<file path="src/rtl/uart_rx_64.sv">
// uart_rx_64: 8N1 serial receiver that packs eight consecutive good bytes
// into one 64-bit word. The first byte received lands in the top byte.
//
//  state | meaning
//  IDLE  | line idle, waiting for a low level on rxs
//  START | timing to mid start bit to confirm a real start
//  DATA  | sampling eight data bits at mid-bit, LSB first
//  STOP  | sampling the stop bit; good byte goes to the assembler
module uart_rx_64 #(
   parameter int CLK_F        = 50_000_000,
   parameter int UART_BPS     = 115200,
   parameter int CLK_GOAL     = CLK_F / UART_BPS,
   parameter int TIMEOUT_BITS = 40
) (
   input  logic        clk,
   input  logic        rst_n,
   input  logic        uart_rxd,
   output logic [63:0] data_64,
   output logic        data_valid,
   output logic        frame_err,
   output logic        rx_busy
);

   localparam int TW     = (CLK_GOAL > 1) ? $clog2(CLK_GOAL) : 1;
   localparam int TO_CYC = TIMEOUT_BITS * CLK_GOAL;
   localparam int IW     = $clog2(TO_CYC + 1);

   localparam logic [TW-1:0] T_HALF = TW'(CLK_GOAL / 2 - 1);
   localparam logic [TW-1:0] T_LAST = TW'(CLK_GOAL - 1);
   localparam logic [IW-1:0] I_LAST = IW'(TO_CYC - 1);

   typedef enum logic [1:0] {IDLE, START, DATA, STOP} state_t;

   state_t        state, state_nx;
   logic          rx_meta, rxs;
   logic [TW-1:0] timer;
   logic [2:0]    bit_cnt;
   logic [7:0]    shift;
   logic [55:0]   word;
   logic [2:0]    byte_cnt;
   logic [IW-1:0] idle_cnt;

   logic timer_clr, shift_en, byte_ok, byte_bad, to_hit, idle_run;

   // Two-flop synchronizer for the asynchronous serial line, idle high.
   always_ff @(posedge clk or negedge rst_n) begin
      if (!rst_n) begin
         rx_meta <= 1'b1;
         rxs     <= 1'b1;
      end else begin
         rx_meta <= uart_rxd;
         rxs     <= rx_meta;
      end
   end

   // Bit FSM state register.
   always_ff @(posedge clk or negedge rst_n) begin
      if (!rst_n) state <= IDLE;
      else        state <= state_nx;
   end

   // Bit FSM next state and per-cycle strobes.
   always_comb begin
      state_nx  = state;
      timer_clr = 1'b0;
      shift_en  = 1'b0;
      byte_ok   = 1'b0;
      byte_bad  = 1'b0;
      case (state)
         IDLE: begin
            if (!rxs) begin
               state_nx  = START;
               timer_clr = 1'b1;
            end
         end
         START: begin
            if (timer == T_HALF) begin
               timer_clr = 1'b1;
               state_nx  = rxs ? IDLE : DATA;
            end
         end
         DATA: begin
            if (timer == T_LAST) begin
               timer_clr = 1'b1;
               shift_en  = 1'b1;
               if (bit_cnt == 3'd7) state_nx = STOP;
            end
         end
         STOP: begin
            if (timer == T_LAST) begin
               timer_clr = 1'b1;
               state_nx  = IDLE;
               byte_ok   = rxs;
               byte_bad  = !rxs;
            end
         end
         default: state_nx = IDLE;
      endcase
   end

   // Bit timer: free-runs inside a frame, parked at zero while idle.
   always_ff @(posedge clk or negedge rst_n) begin
      if (!rst_n)                         timer <= '0;
      else if (timer_clr || state == IDLE) timer <= '0;
      else                                timer <= timer + 1'b1;
   end

   // Data bit capture, LSB first; bit_cnt wraps to 0 after the eighth bit.
   always_ff @(posedge clk or negedge rst_n) begin
      if (!rst_n) begin
         shift   <= '0;
         bit_cnt <= '0;
      end else if (shift_en) begin
         shift   <= {rxs, shift[7:1]};
         bit_cnt <= bit_cnt + 1'b1;
      end
   end

   assign idle_run = (state == IDLE) && (byte_cnt != 3'd0);
   assign to_hit   = idle_run && (idle_cnt == I_LAST);

   // Inter-byte idle timer; expiry abandons a partially built word.
   always_ff @(posedge clk or negedge rst_n) begin
      if (!rst_n)                           idle_cnt <= '0;
      else if (byte_ok || byte_bad || to_hit) idle_cnt <= '0;
      else if (idle_run)                    idle_cnt <= idle_cnt + 1'b1;
   end

   // Word assembler and registered result strobes.
   always_ff @(posedge clk or negedge rst_n) begin
      if (!rst_n) begin
         word       <= '0;
         byte_cnt   <= '0;
         data_64    <= '0;
         data_valid <= 1'b0;
         frame_err  <= 1'b0;
      end else begin
         data_valid <= 1'b0;
         frame_err  <= 1'b0;
         if (byte_ok) begin
            word <= {word[47:0], shift};
            if (byte_cnt == 3'd7) begin
               data_64    <= {word, shift};
               data_valid <= 1'b1;
               byte_cnt   <= '0;
            end else begin
               byte_cnt <= byte_cnt + 1'b1;
            end
         end else if (byte_bad) begin
            frame_err <= 1'b1;
            byte_cnt  <= '0;
         end else if (to_hit) begin
            byte_cnt <= '0;
         end
      end
   end

   assign rx_busy = (state != IDLE) || (byte_cnt != 3'd0);

endmodule

</file>
<file path="config.mk">
export PLATFORM = asap7
export DESIGN_NAME = uart_rx_64
export DESIGN_NICKNAME = d
export VERILOG_FILES = /design/src/rtl/uart_rx_64.sv
export SDC_FILE = /design/constraint.sdc
export NUM_CORES = 1
export LEC_CHECK = 0
export BUFFER_PORTS_ARGS = -buffer_cell BUFx2_ASAP7_75t_R
export CAP_MARGIN = 5
export CORE_MARGIN = 1
export CORE_UTILIZATION = 50
export CORNER = BC
export DETAILED_ROUTE_END_ITERATION = 16
export PLACE_DENSITY_LB_ADDON = 0.1
export SLEW_MARGIN = 20
export SYNTH_ARGS = -nofsm -noshare
export SYNTH_HDL_FRONTEND = slang
export SYNTH_SLANG_ARGS = --single-unit
</file>
<file path="constraint.sdc">
# times in ps, capacitances in fF
create_clock -name clk -period 260 [get_ports clk]
set_clock_uncertainty 5 [all_clocks]
set_input_delay 52 -clock clk [delete_from_list [all_inputs] [get_ports clk]]
set_output_delay 52 -clock clk [all_outputs]
set_load 0.5 [all_outputs]
</file>
* After elaboration in Yosys (flattened, before gate mapping)
Index checks and enable logic that the tools add are counted.
** Storage, ports and cells
- Word-level logic and storage cells :: 71
- Output and inout bits :: 67
- Memory bits (writable) :: 0
- Register bits :: 164
- Latch bits :: 0
- Memory bits (read-only) :: 0
- Input bits :: 3
- Memories :: 0
** Operators by class
- $add $sub $neg :: 4
- Shift operators :: 0
- Magnitude comparators :: 0
- Reduce and logical (&&, ||, !) cells :: 15
- Bitwise logic cells :: 0
- Muxes and demuxes :: 27
- Multiply operators :: 0
- Div/mod/pow operators :: 0
- Eq/ne operators :: 13
** Operators with widths (count)
- two-way mux 15 bit :: 2
- adder 15 x 1 -> 15 bit (second input constant) :: 1
- equality test 15 bit (second input constant) :: 1
- two-way mux 1 bit :: 12
- two-way mux 2 bit :: 6
- two-way mux 3 bit :: 4
- inequality test 2 bit (second input constant) :: 5
- adder 9 x 1 -> 9 bit (second input constant) :: 1
- equality test 9 x 8 -> 1 bit (second input constant) :: 1
- equality test 9 bit (second input constant) :: 1
- two-way mux 9 bit :: 1
- one-hot mux 2 bit (4 select lines) :: 1
- adder 3 x 1 -> 3 bit (second input constant) :: 2
- equality test 3 bit (second input constant) :: 2
- nonzero test 3 bit :: 2
- AND reduction 5 bit :: 1
- equality test 2 bit (second input constant) :: 2
- logical OR 1 bit :: 4
- nonzero test 2 bit :: 2
- one-hot mux 1 bit (3 select lines) :: 1
- equality test 2 x 1 -> 1 bit (second input constant) :: 1
- logical AND 1 bit :: 2
- logical NOT 2 bit :: 1
- AND reduction 2 bit :: 1
- 2 further kinds :: 2

* Logic depth before layout (Yosys ltp)
Gate-level depths: netlist (run 1).
- Word-level depth :: 6
- Gate-level depth with buffers :: 7
- Gate-level depth less buffers :: 5

* Worst setup path before layout (run 1)
No wires, ideal clock.
- Path type :: register to register
- From :: reg timer[4]
- To :: reg word[25]
- Buffers on the path :: 3
- Slack :: 25.8 ps
- Data required time :: 239.9 ps
- Arrival time :: 214.1 ps
- Stages on the path, launching flop included :: 8
- Library setup time :: 15.1 ps
- Clock period less this slack :: 234.2 ps
- Path through :: DFFASRHQNx1 OR2x2 OR5x1 OR4x1 BUFx3 BUFx3 BUFx3 AOI21x1
** On the way
- Cells in the longest elaborated chain, start to end :: 3
** RTL lines
- start: declaration :: RTL line 36 : logic [TW-1:0] timer;
- start signal: assignment :: RTL line 105 : else timer <= timer + 1'b1;
- equality test 9 bit :: RTL line 90 : if (timer == T_LAST) begin
- two-way mux 1 bit :: RTL line 90
- two-way mux 1 bit :: RTL line 69 : case (state)
- end signal: assignment :: RTL line 141 : word <= {word[47:0], shift};
- end: declaration :: RTL line 39 : logic [55:0] word;
No other way between the ends.
A chain may end at the register's enable or synchronous reset.

* Worst setup path after layout (run 1)
- From :: reg timer[4]
- To :: reg data_64[34]
** On the way
- Cells in the longest elaborated chain, start to end :: 4
** RTL lines
- equality test 9 bit :: RTL line 90
- two-way mux 1 bit :: RTL line 90
- two-way mux 1 bit :: RTL line 69
- AND reduction 2 bit (no line)
- end signal: assignment :: RTL line 143 : data_64 <= {word, shift};
- end: declaration :: RTL line 18 : output logic [63:0] data_64,
No other way between the ends.

==> flow_summary.rst, run 1 <==
.. list-table::
   :header-rows: 1

   * - Metric
     - Value
   * - Finished layout cell area
     - 129 µm²
   * - Area of placed instances
     - 123 µm²
   * - GR Util All Layers
     - 8.60%
   * - Initial DRC Count
     - 207
   * - Total of buffers placed on input and output ports
     - 69
   * - Result of the run
     - complete, no violations
   * - Worst path slowest cell
     - DFFASRHQNx1
   * - Total of flip-flops plus latches after synthesis
     - 164
   * - Overall die width
     - 16.8 µm
   * - Power share of the combinational group
     - 3.3%
   * - Ratio of cells with drive above 1 in the final layout
     - 30.9%
   * - Cell Chain, Critical Path
     - OR2x2 > OR5x1 > OR5x1 > BUFx6f > AND2x2 > AOI21x1
   * - Crit path from
     - timer[4]
   * - Area Growth Syn to Fin
     - 18.0%
   * - Proportion of power drawn by the clock network
     - 60.6%
   * - Power dissipated by switching net loads
     - 418 µW
   * - Post-detailed-route via-to-cell ratio
     - 6.41
   * - Resized cells post-CTS
     - 0
   * - Switching part of the total
     - 29.0%
   * - Nets@finish
     - 919
   * - Clock buffers created by TritonCTS
     - 17
   * - Final worst path period share
     - 99.0%
   * - Area share of the leading cell type in the synthesized netlist
     - 56.9%
   * - Clock period minus final worst setup slack
     - 257 ps
   * - Number of warnings printed during yosys synthesis
     - 1
   * - DRC violation count after routing
     - 0
   * - Buffer count from post-CTS setup fixing
     - 0
   * - Count of max-cap constraint violations
     - 0
   * - Most repeated cell in the gate-level netlist after synthesis
     - DFFASRHQNx1
   * - Largest area contributor in the netlist
     - DFFASRHQNx1
   * - Slew Limit Headroom
     - 72.4%
   * - Max rail drop VDD
     - 4.62 mV
   * - Die span in y
     - 16.8 µm
   * - Sequential fraction of design power
     - 36.1%
   * - Global-route congestion overflow total
     - 0
   * - Clock tree from TritonCTS
     - done
   * - Io pins
     - 70
   * - Share of the synthesized netlist area taken by xor and xnor gates
     - 0.734%
   * - Count of pins over their slew limit
     - 0
   * - Most used cell, CP
     - OR5x1
   * - CP startpoint kind
     - flop
   * - Worst Path Arrival
     - 299 ps
   * - DP HPWL
     - 1350 µm
   * - Simple-gate area share of the yosys netlist
     - 18.0%
   * - CTS clk-pin slew, worst paths
     - 14 ps
   * - Actual transition at the worst max-transition pin
     - 88.3 ps
   * - Total number of H-tree levels
     - 4
   * - Number of unique standard cell types used by synthesis
     - 27
   * - Die area
     - 282 µm²
   * - Cells after Synth
     - 674
   * - Longest Clk Path Bufs
     - 2
   * - Clock latency at the later pin of the worst-skew pair
     - 62 ps
   * - Final cell count without fillers
     - 1037
   * - Routability Congestion
     - 0.522
   * - Accumulated negative setup slack
     - 0 ps
   * - Mean area per synthesized cell
     - 0.162 µm²
   * - Largest net degree at the start of global routing
     - 43
   * - Total placed cells including tap cells
     - 1002
   * - Detailed-routing iteration count for the pre-antenna-repair pass
     - 4
   * - Core Footprint
     - 215 µm²
   * - Startpoint of the worst-slack reg-to-reg timing path
     - timer[4]
   * - Antenna cell count
     - 0
   * - Required @ worst endpoint
     - 301 ps
   * - Power per unit of standard cell area
     - 11200 nW/µm²
   * - Sinks on Clock Net
     - 164
   * - Root buf cell
     - BUFx4
   * - Main flop type after synthesis
     - DFFASRHQNx1
   * - Worst hold path class
     - in -> async
   * - Static Leakage
     - 62.2 nW
   * - Setup repair after global routing missed its margin
     - no
   * - Antenna-violating nets left
     - 0
   * - Internal portion of total power
     - 1.02 mW
   * - Classification of the worst setup path
     - reg -> reg
   * - Delay of the slowest cell on the worst path
     - 58 ps
   * - Initial cell density of the core
     - 50.9%
   * - Number of vias after detailed routing
     - 6646
   * - Final setup fails
     - 0
   * - First-pass GRT wire length
     - 3200 µm
   * - Row cnt
     - 54
   * - Adder and majority gate portion of the synthesized area
     - 0%
   * - Sequential-to-total area share from yosys stat
     - 56.9%
   * - Top area cells in the synthesized netlist
     - DFFASRHQNx1, AOI21x1, AND2x2
   * - Total routed wirelength
     - 1910 µm
   * - Endpoint kind of the worst setup timing path
     - flop
   * - Maximum fanout along the worst path
     - 36
   * - Max Clk Rate
     - 3.89 GHz
   * - Mapped Area
     - 109 µm²
   * - Synth top cells by count
     - DFFASRHQNx1, AND2x2, AOI21x1, INVx1, BUFx2
   * - Complex-gate fraction of the synthesized area
     - 17.6%
   * - Proportion of synthesized flip-flops having asynchronous set or reset
     - 100%
   * - Main combinational cell family by area after synthesis
     - simple AND/OR/NAND/NOR gates
   * - Hold violation count in the final report
     - 0
   * - Via count of the first global-routing pass
     - 6484
   * - WL per Instance
     - 1.84 µm
[kinds of logic after synthesis]
logic type             count (synthesis)
other                                  1
buffers and inverters                117
flip-flops                           164
XOR/XNOR                               5
AND/OR/NAND/NOR                      220
AO/OA/AOI/OAI                        167
[layout make-up]
type                            instances  area (µm²)
Timing Repair Buffer                   93        7.68
Tie cell                              164        7.17
Clock inverter                          9       0.787
Fill cell                            1140        86.0
Multi-Input combinational cell        392        39.8
Inverter                               84        3.67
Sequential cell                       164        62.2
Tap cell                              108        3.15
Clock buffer                           23        4.49
[layout by cell type, fill, tap and decap left out, types with 5 or more instances in the layout]
master,count
BUFx2,72
BUFx3,12
OAI21x1,16
OA211x2,8
BUFx6f,10
DFFASRHQNx1,164
AND3x1,18
OR2x2,9
OR4x1,6
OR3x1,20
AOI21x1,128
INVx1,84
BUFx10,16
AND4x1,6
NOR2x1,8
NAND2x1,10
TIEHIx1,164
AND2x2,134
AO21x1,9
OR5x1,5
[flip-flops by register name (all words and copies together) (netlist names)]
name and flops:
bit_cnt 3, byte_cnt 3, data_64 64, data_valid 1, frame_err 1, idle_cnt 15
rx_meta 1, rxs 1, shift 8, state 2, timer 9, word 56
[power by group through the flow]
stage | sequential (mW) | combinational, mW | clock [mW]
global route | 0.520 | 0.0515 | 0.912
detailed placement | 0.534 | 0.0454 | 0
global placement | 0.534 | 0.0450 | 0
CTS | 0.521 | 0.0464 | 0.883
finish | 0.521 | 0.0472 | 0.874
floorplan | 0.533 | 0.0223 | 0
[worst paths after layout]
path / end / slack (ps) / cells past startpoint
hold reg to reg: rxs / 27 / 1
hold / removal: data_64[58] / 1 / 2
setup reg to reg: data_64[34] / 3 / 6
setup / recovery: data_64[34] / 3 / 6
max in group asynchronous: word[15] / 173 / 3
min in group clk: rx_meta / 8 / 3
[routing by layer]
layer	up-vias	GRT usage [%]	wire (µm)
M1	2498	-	-
M2	3841	19.4	710
M3	257	18.4	1040
M4	50	2.02	118
M5	0	2.25	39
M6	0	0	0
M7	-	0	0
[repair_timing]
| item | in CTS | in global routing |
|---|---|---|
| hold buffers | 3 | 0 |
| setup endpoints to repair | 0 | 0 |
| endpoints found under the hold margin | 25 | 0 |
[metrics by stage]
step                power (mW)  util, %  setup slack [ps]  hold WS, ps
finish                    1.44     60.0              2.71         1.30
global route              1.48     60.0              1.10       0.0739
CTS                       1.45     60.0              11.5         1.74
detailed placement       0.579     57.4              17.2         27.0
global placement         0.579     57.4              19.9         26.4
floorplan                0.556        -              25.8         21.2
[worst max-delay path, delay by kind of cell, from the launching register on]
family	cells	cell delay, ps
AND/OR/NAND/NOR	4	129
flip-flops	1	58
buffers and inverters	1	20
AO/OA/AOI/OAI	1	9
Power figures use the tool's default switching activity.
==> run 2: changes to the inputs <==
clock period = 250 ps   (was 260 ps; I/O delays follow)
==> flow_summary.rst, run 2 (same netlist as run 1, synthesis figures left out) <==
.. list-table::
   :header-rows: 1

   * - Metric
     - Value
   * - Result of the run
     - complete, no violations
   * - Resized cells post-CTS
     - 0
   * - CP startpoint kind
     - flop
   * - Number of fill cells in the layout
     - 1126
   * - Root buf cell
     - BUFx4
   * - Routability Congestion
     - 0.551
   * - Register-to-Register Setup Slack
     - 7 ps
   * - Smallest setup slack after layout
     - 7.17 ps
   * - Antenna cell count
     - 0
   * - Number of buffers inserted by hold repair at cts
     - 3
   * - Hold violation count in the final report
     - 0
   * - Top reg by flops
     - data_64
   * - Global-route congestion overflow total
     - 0
   * - Sequential fraction of design power
     - 37.2%
   * - WL per Instance
     - 1.84 µm
   * - Clock period minus final worst setup slack
     - 243 ps
   * - Row cnt
     - 54
   * - Switching part of the total
     - 28.6%
   * - Antenna-violating nets left
     - 0
   * - Slew Limit Headroom
     - 63.3%
   * - DRC violation count after routing
     - 0
   * - Area Growth Syn to Fin
     - 18.0%
   * - Final setup fails
     - 0
   * - Maximum fanout along the worst path
     - 29
   * - Ratio of cells with drive above 1 in the final layout
     - 31.0%
   * - GR Util All Layers
     - 8.61%
   * - Count of max-cap constraint violations
     - 0
   * - Overall die width
     - 16.8 µm
   * - Max Clk Rate
     - 4.12 GHz
   * - Clock buffers created by TritonCTS
     - 17
   * - Detailed-routing iteration count for the pre-antenna-repair pass
     - 4
   * - Share of the core filled with cells in the final layout
     - 60.0%
   * - Total of buffers placed on input and output ports
     - 69
   * - Setup repair after global routing missed its margin
     - no
   * - Longest Clk Path Bufs
     - 2
   * - Total number of H-tree levels
     - 4
   * - Buffer count from post-CTS setup fixing
     - 0
   * - Count of pins over their slew limit
     - 0
   * - Endpoint kind of the worst setup timing path
     - flop
   * - Die span in y
     - 16.8 µm
   * - CTS clk-pin slew, worst paths
     - 12 ps
   * - Static Leakage
     - 62.8 nW
   * - Nets@finish
     - 923
   * - Most frequent cells in the layout
     - DFFASRHQNx1, TIEHIx1, AND2x2, AOI21x1, INVx1
   * - Required @ worst endpoint
     - 291 ps
   * - Largest net degree at the start of global routing
     - 43
   * - Hold WS
     - 4.45 ps
   * - Clock latency at the later pin of the worst-skew pair
     - 64 ps
   * - Initial cell density of the core
     - 50.9%
   * - Classification of the worst setup path
     - reg -> reg
   * - Core Footprint
     - 215 µm²
   * - Power share of the combinational group
     - 3.4%
   * - Initial DRC Count
     - 193
   * - Power per unit of standard cell area
     - 11300 nW/µm²
   * - Accumulated negative setup slack
     - 0 ps
   * - Placement Setup Slack
     - 11.2 ps
   * - Via count of the first global-routing pass
     - 6405
   * - DP HPWL
     - 1400 µm
   * - Sinks on Clock Net
     - 164
   * - Total design power
     - 1.46 mW
   * - Largest registers in the final layout
     - data_64: 64 flops, word: 56 flops, idle_cnt: 15 flops
   * - Flip-flop count of the largest register after layout
     - 64
   * - Actual transition at the worst max-transition pin
     - 118 ps
   * - Die area
     - 282 µm²
   * - Clock tree from TritonCTS
     - done
   * - Io pins
     - 70
   * - Proportion of power drawn by the clock network
     - 59.5%
   * - Worst hold path class
     - in -> async
   * - Post-detailed-route via-to-cell ratio
     - 6.48
   * - Power dissipated by switching net loads
     - 416 µW
   * - First-pass GRT wire length
     - 3170 µm
   * - Depth of the most critical reg-to-reg path
     - 6
   * - Internal portion of total power
     - 1.04 mW
   * - Final worst path period share
     - 97.1%
   * - Total routed wirelength
     - 1910 µm
   * - Worst Path Arrival
     - 284 ps
   * - Max rail drop VDD
     - 5.67 mV
   * - Number of vias after detailed routing
     - 6728
## run 2: cell type report
type | count | area [µm²] | area share, %
Sequential cell | 164 | 62.2 | 48.2
Timing Repair Buffer | 97 | 8.09 | 6.28
Tap cell | 108 | 3.15 | 2.44
Clock inverter | 7 | 0.569 | 0.441
Inverter | 84 | 3.67 | 2.85
Clock buffer | 22 | 4.32 | 3.35
Multi-Input combinational cell | 392 | 39.8 | 30.9
Tie cell | 164 | 7.17 | 5.56
## run 2: worst paths after layout
path                            startpoint           to
worst max-delay path              timer[5]  data_64[46]
worst min-delay path                 rst_n     word[53]
worst max register to register    timer[5]  data_64[46]
worst min register to register     rx_meta          rxs
max in group asynchronous            rst_n  data_64[20]
min in group clk                  uart_rxd      rx_meta
## run 2: power by group through the flow
stage / Combinational, mW / Clock (mW) / Sequential (mW)
6_report: 0.0493 / 0.867 / 0.542
3_3_place_gp: 0.0467 / 0 / 0.555
2_1_floorplan: 0.0232 / 0 / 0.555
5_1_grt: 0.0535 / 0.909 / 0.541
4_1_cts: 0.0481 / 0.875 / 0.542
3_5_place_dp: 0.0471 / 0 / 0.555
## run 2: through the flow
step | area, µm² | instances
floorplan | 116 | 837
global placement | 124 | 1006
detailed placement | 124 | 1006
CTS | 129 | 1038
global route | 129 | 1038
finish | 129 | 1038
## run 2: per-layer routing
layer | global-route usage, % | up-vias | share of wire, % | wire [µm]
M1 | - | 2503 | - | -
M2 | 18.9 | 3885 | 37 | 706
M3 | 18.7 | 288 | 54 | 1040
M4 | 2.36 | 52 | 6.7 | 128
M5 | 2.09 | 0 | 2.0 | 38
M6 | 0 | 0 | 0 | 0
M7 | 0 | - | 0 | 0
## run 2: worst max-delay path, cell delays in order, from the launching register on
cell and delay, ps:
DFFASRHQNx1 53, OR2x2 21, OR5x1 37, OR5x1 38, BUFx3 31, AND2x2 25
AOI21x1 9
==> run 3: changes to the inputs <==
ABC_CLOCK_PERIOD_IN_PS = 250   (was not set)
SETUP_SLACK_MARGIN = 30.0   (was not set)
==> flow_summary.rst, run 3 (same netlist as run 1, synthesis figures left out) <==
.. list-table::
   :header-rows: 1

   * - Metric
     - Value
   * - Result of the run
     - complete, no violations
   * - Hold WS
     - 5.38 ps
   * - Initial DRC Count
     - 130
   * - Delay of the slowest cell on the worst path
     - 43 ps
   * - Count of max-cap constraint violations
     - 0
   * - Area Growth Syn to Fin
     - 25.3%
   * - Core Footprint
     - 215 µm²
   * - Antenna cell count
     - 0
   * - Clock latency at the later pin of the worst-skew pair
     - 62 ps
   * - Die area
     - 282 µm²
   * - Root buf cell
     - BUFx4
   * - Io pins
     - 70
   * - Final setup fails
     - 0
   * - Crit path max-delay family
     - simple AND/OR/NAND/NOR gates
   * - Area of placed instances
     - 124 µm²
   * - First-pass GRT wire length
     - 3170 µm
   * - Global-route congestion overflow total
     - 0
   * - Row cnt
     - 54
   * - Total length of routed M4 wires
     - 155 µm
   * - Finished layout cell area
     - 137 µm²
   * - Antenna-violating nets left
     - 0
   * - Accumulated negative setup slack
     - 0 ps
   * - Routed M2 length
     - 763 µm
   * - Die span in y
     - 16.8 µm
   * - Longest Clk Path Bufs
     - 2
   * - Static Leakage
     - 78.0 nW
   * - Cell Chain, Critical Path
     - OR2x2 > OR5x1 > OR5x1 > BUFx3 > BUFx6f > BUFx12f > AND2x2 > AOI21x1
   * - Total of buffers placed on input and output ports
     - 69
   * - Endpoint kind of the worst setup timing path
     - flop
   * - Sinks on Clock Net
     - 164
   * - Slew Limit Headroom
     - 67.9%
   * - Overall die width
     - 16.8 µm
   * - Power per unit of standard cell area
     - 11000 nW/µm²
   * - GR Util All Layers
     - 8.48%
   * - Number of fill cells in the layout
     - 1152
   * - Setup repair after global routing missed its margin
     - yes
   * - Top reg by flops
     - data_64
   * - Most frequent cells in the layout
     - DFFASRHQNx1, TIEHIx1, AOI21x1, INVx1, AND2x2
   * - Routability Congestion
     - 0.559
   * - Register-to-Register Setup Slack
     - 16 ps
   * - Via count of the first global-routing pass
     - 6469
   * - Largest net degree at the start of global routing
     - 47
   * - Total design power
     - 1.51 mW
   * - Actual transition at the worst max-transition pin
     - 103 ps
   * - Worst path slowest cell
     - OR5x1
   * - Max rail drop VDD
     - 5.57 mV
   * - Maximum fanout along the worst path
     - 5
   * - Ratio of cells with drive above 1 in the final layout
     - 33.7%
   * - Hold violation count in the final report
     - 0
   * - Required @ worst endpoint
     - 292 ps
   * - Most used cell, CP
     - OR5x1
   * - Classification of the worst setup path
     - reg -> reg
   * - Total routed wirelength
     - 2000 µm
   * - DRC violation count after routing
     - 0
   * - WL per Instance
     - 1.87 µm
   * - Initial cell density of the core
     - 50.9%
   * - Final worst path period share
     - 93.7%
   * - Worst hold path class
     - in -> reg
   * - Flip-flop count of the largest register after layout
     - 64
   * - Largest registers in the final layout
     - data_64: 64 flops, word: 56 flops, idle_cnt: 15 flops
   * - Count of buffering cells on the critical path with inverters included
     - 3
   * - Worst Path Arrival
     - 276 ps
   * - Nets@finish
     - 954
   * - DP HPWL
     - 1370 µm
   * - Clock buffers created by TritonCTS
     - 17
   * - Total number of H-tree levels
     - 4
   * - Detailed-routing iteration count for the pre-antenna-repair pass
     - 3
   * - CP startpoint kind
     - flop
   * - Clock tree from TritonCTS
     - done
   * - Max Clk Rate
     - 4.27 GHz
   * - Count of pins over their slew limit
     - 0
   * - CTS clk-pin slew, worst paths
     - 13 ps
   * - Post-detailed-route via-to-cell ratio
     - 6.45
   * - Clock period minus final worst setup slack
     - 234 ps
   * - Number of vias after detailed routing
     - 6907
   * - Sum of M3 wire segment lengths after detailed routing
     - 1050 µm
==> run 3: tightest hold or removal path, stage by stage <==
cell   delay [ps]
BUFx2          10
BUFx2          12
BUFx2          12
==> run 3: final cells by class <==
type / count / area (µm²) / share of cell area [%]
Sequential cell: 164 / 62.2 / 45.4
Inverter: 84 / 3.67 / 2.68
Clock inverter: 5 / 0.423 / 0.309
Multi-Input combinational cell: 392 / 43.3 / 31.6
Tie cell: 164 / 7.17 / 5.24
Clock buffer: 26 / 4.87 / 3.56
Tap cell: 108 / 3.15 / 2.30
Timing Repair Buffer: 128 / 12.2 / 8.89
==> run 3: what timing repair did <==
action                                  4_1_cts  5_1_grt
setup buffers                                 8       11
hold endpoints to repair                     22        0
endpoints found under the setup margin      130      115
gates resized for setup                      15       76
gates cloned                                  0        8
hold buffers                                  5        0
pin swaps                                     2        8
==> run 3: through the flow <==
stage | utilization [%] | cells | setup WS (ps)
floorplan | - | 837 | 24.8
global placement | 57.7 | 1008 | 24.5
detailed placement | 57.7 | 1008 | 21.5
CTS | 61.0 | 1052 | 19.1
global route | 63.7 | 1071 | 9.63
finish | 63.7 | 1071 | 15.8
==> run 3: report_power, final <==
group	internal [mW]	switching (mW)	total (mW)
Combinational	0.00471	0.0443	0.0491
Clock	0.546	0.372	0.918
Sequential	0.541	0.000523	0.541
==> run 3: path summary, 6_finish.rpt <==
kind | startpoint | end | cells past startpoint
setup / recovery | timer[5] | data_64[2] | 8
hold / removal | uart_rxd | rx_meta | 3
setup reg to reg | timer[5] | data_64[2] | 8
hold reg to reg | rx_meta | rxs | 1
max in group asynchronous | rst_n | word[16] | 4
min in group asynchronous | rst_n | data_64[50] | 3
==> run 3: metal layers <==
metal,track usage (%),part of all wire [%]
M6,0,0
M4,2.35,7.7
M2,19.8,38
M7,0,0
M3,17.8,53
M5,1.57,1.6
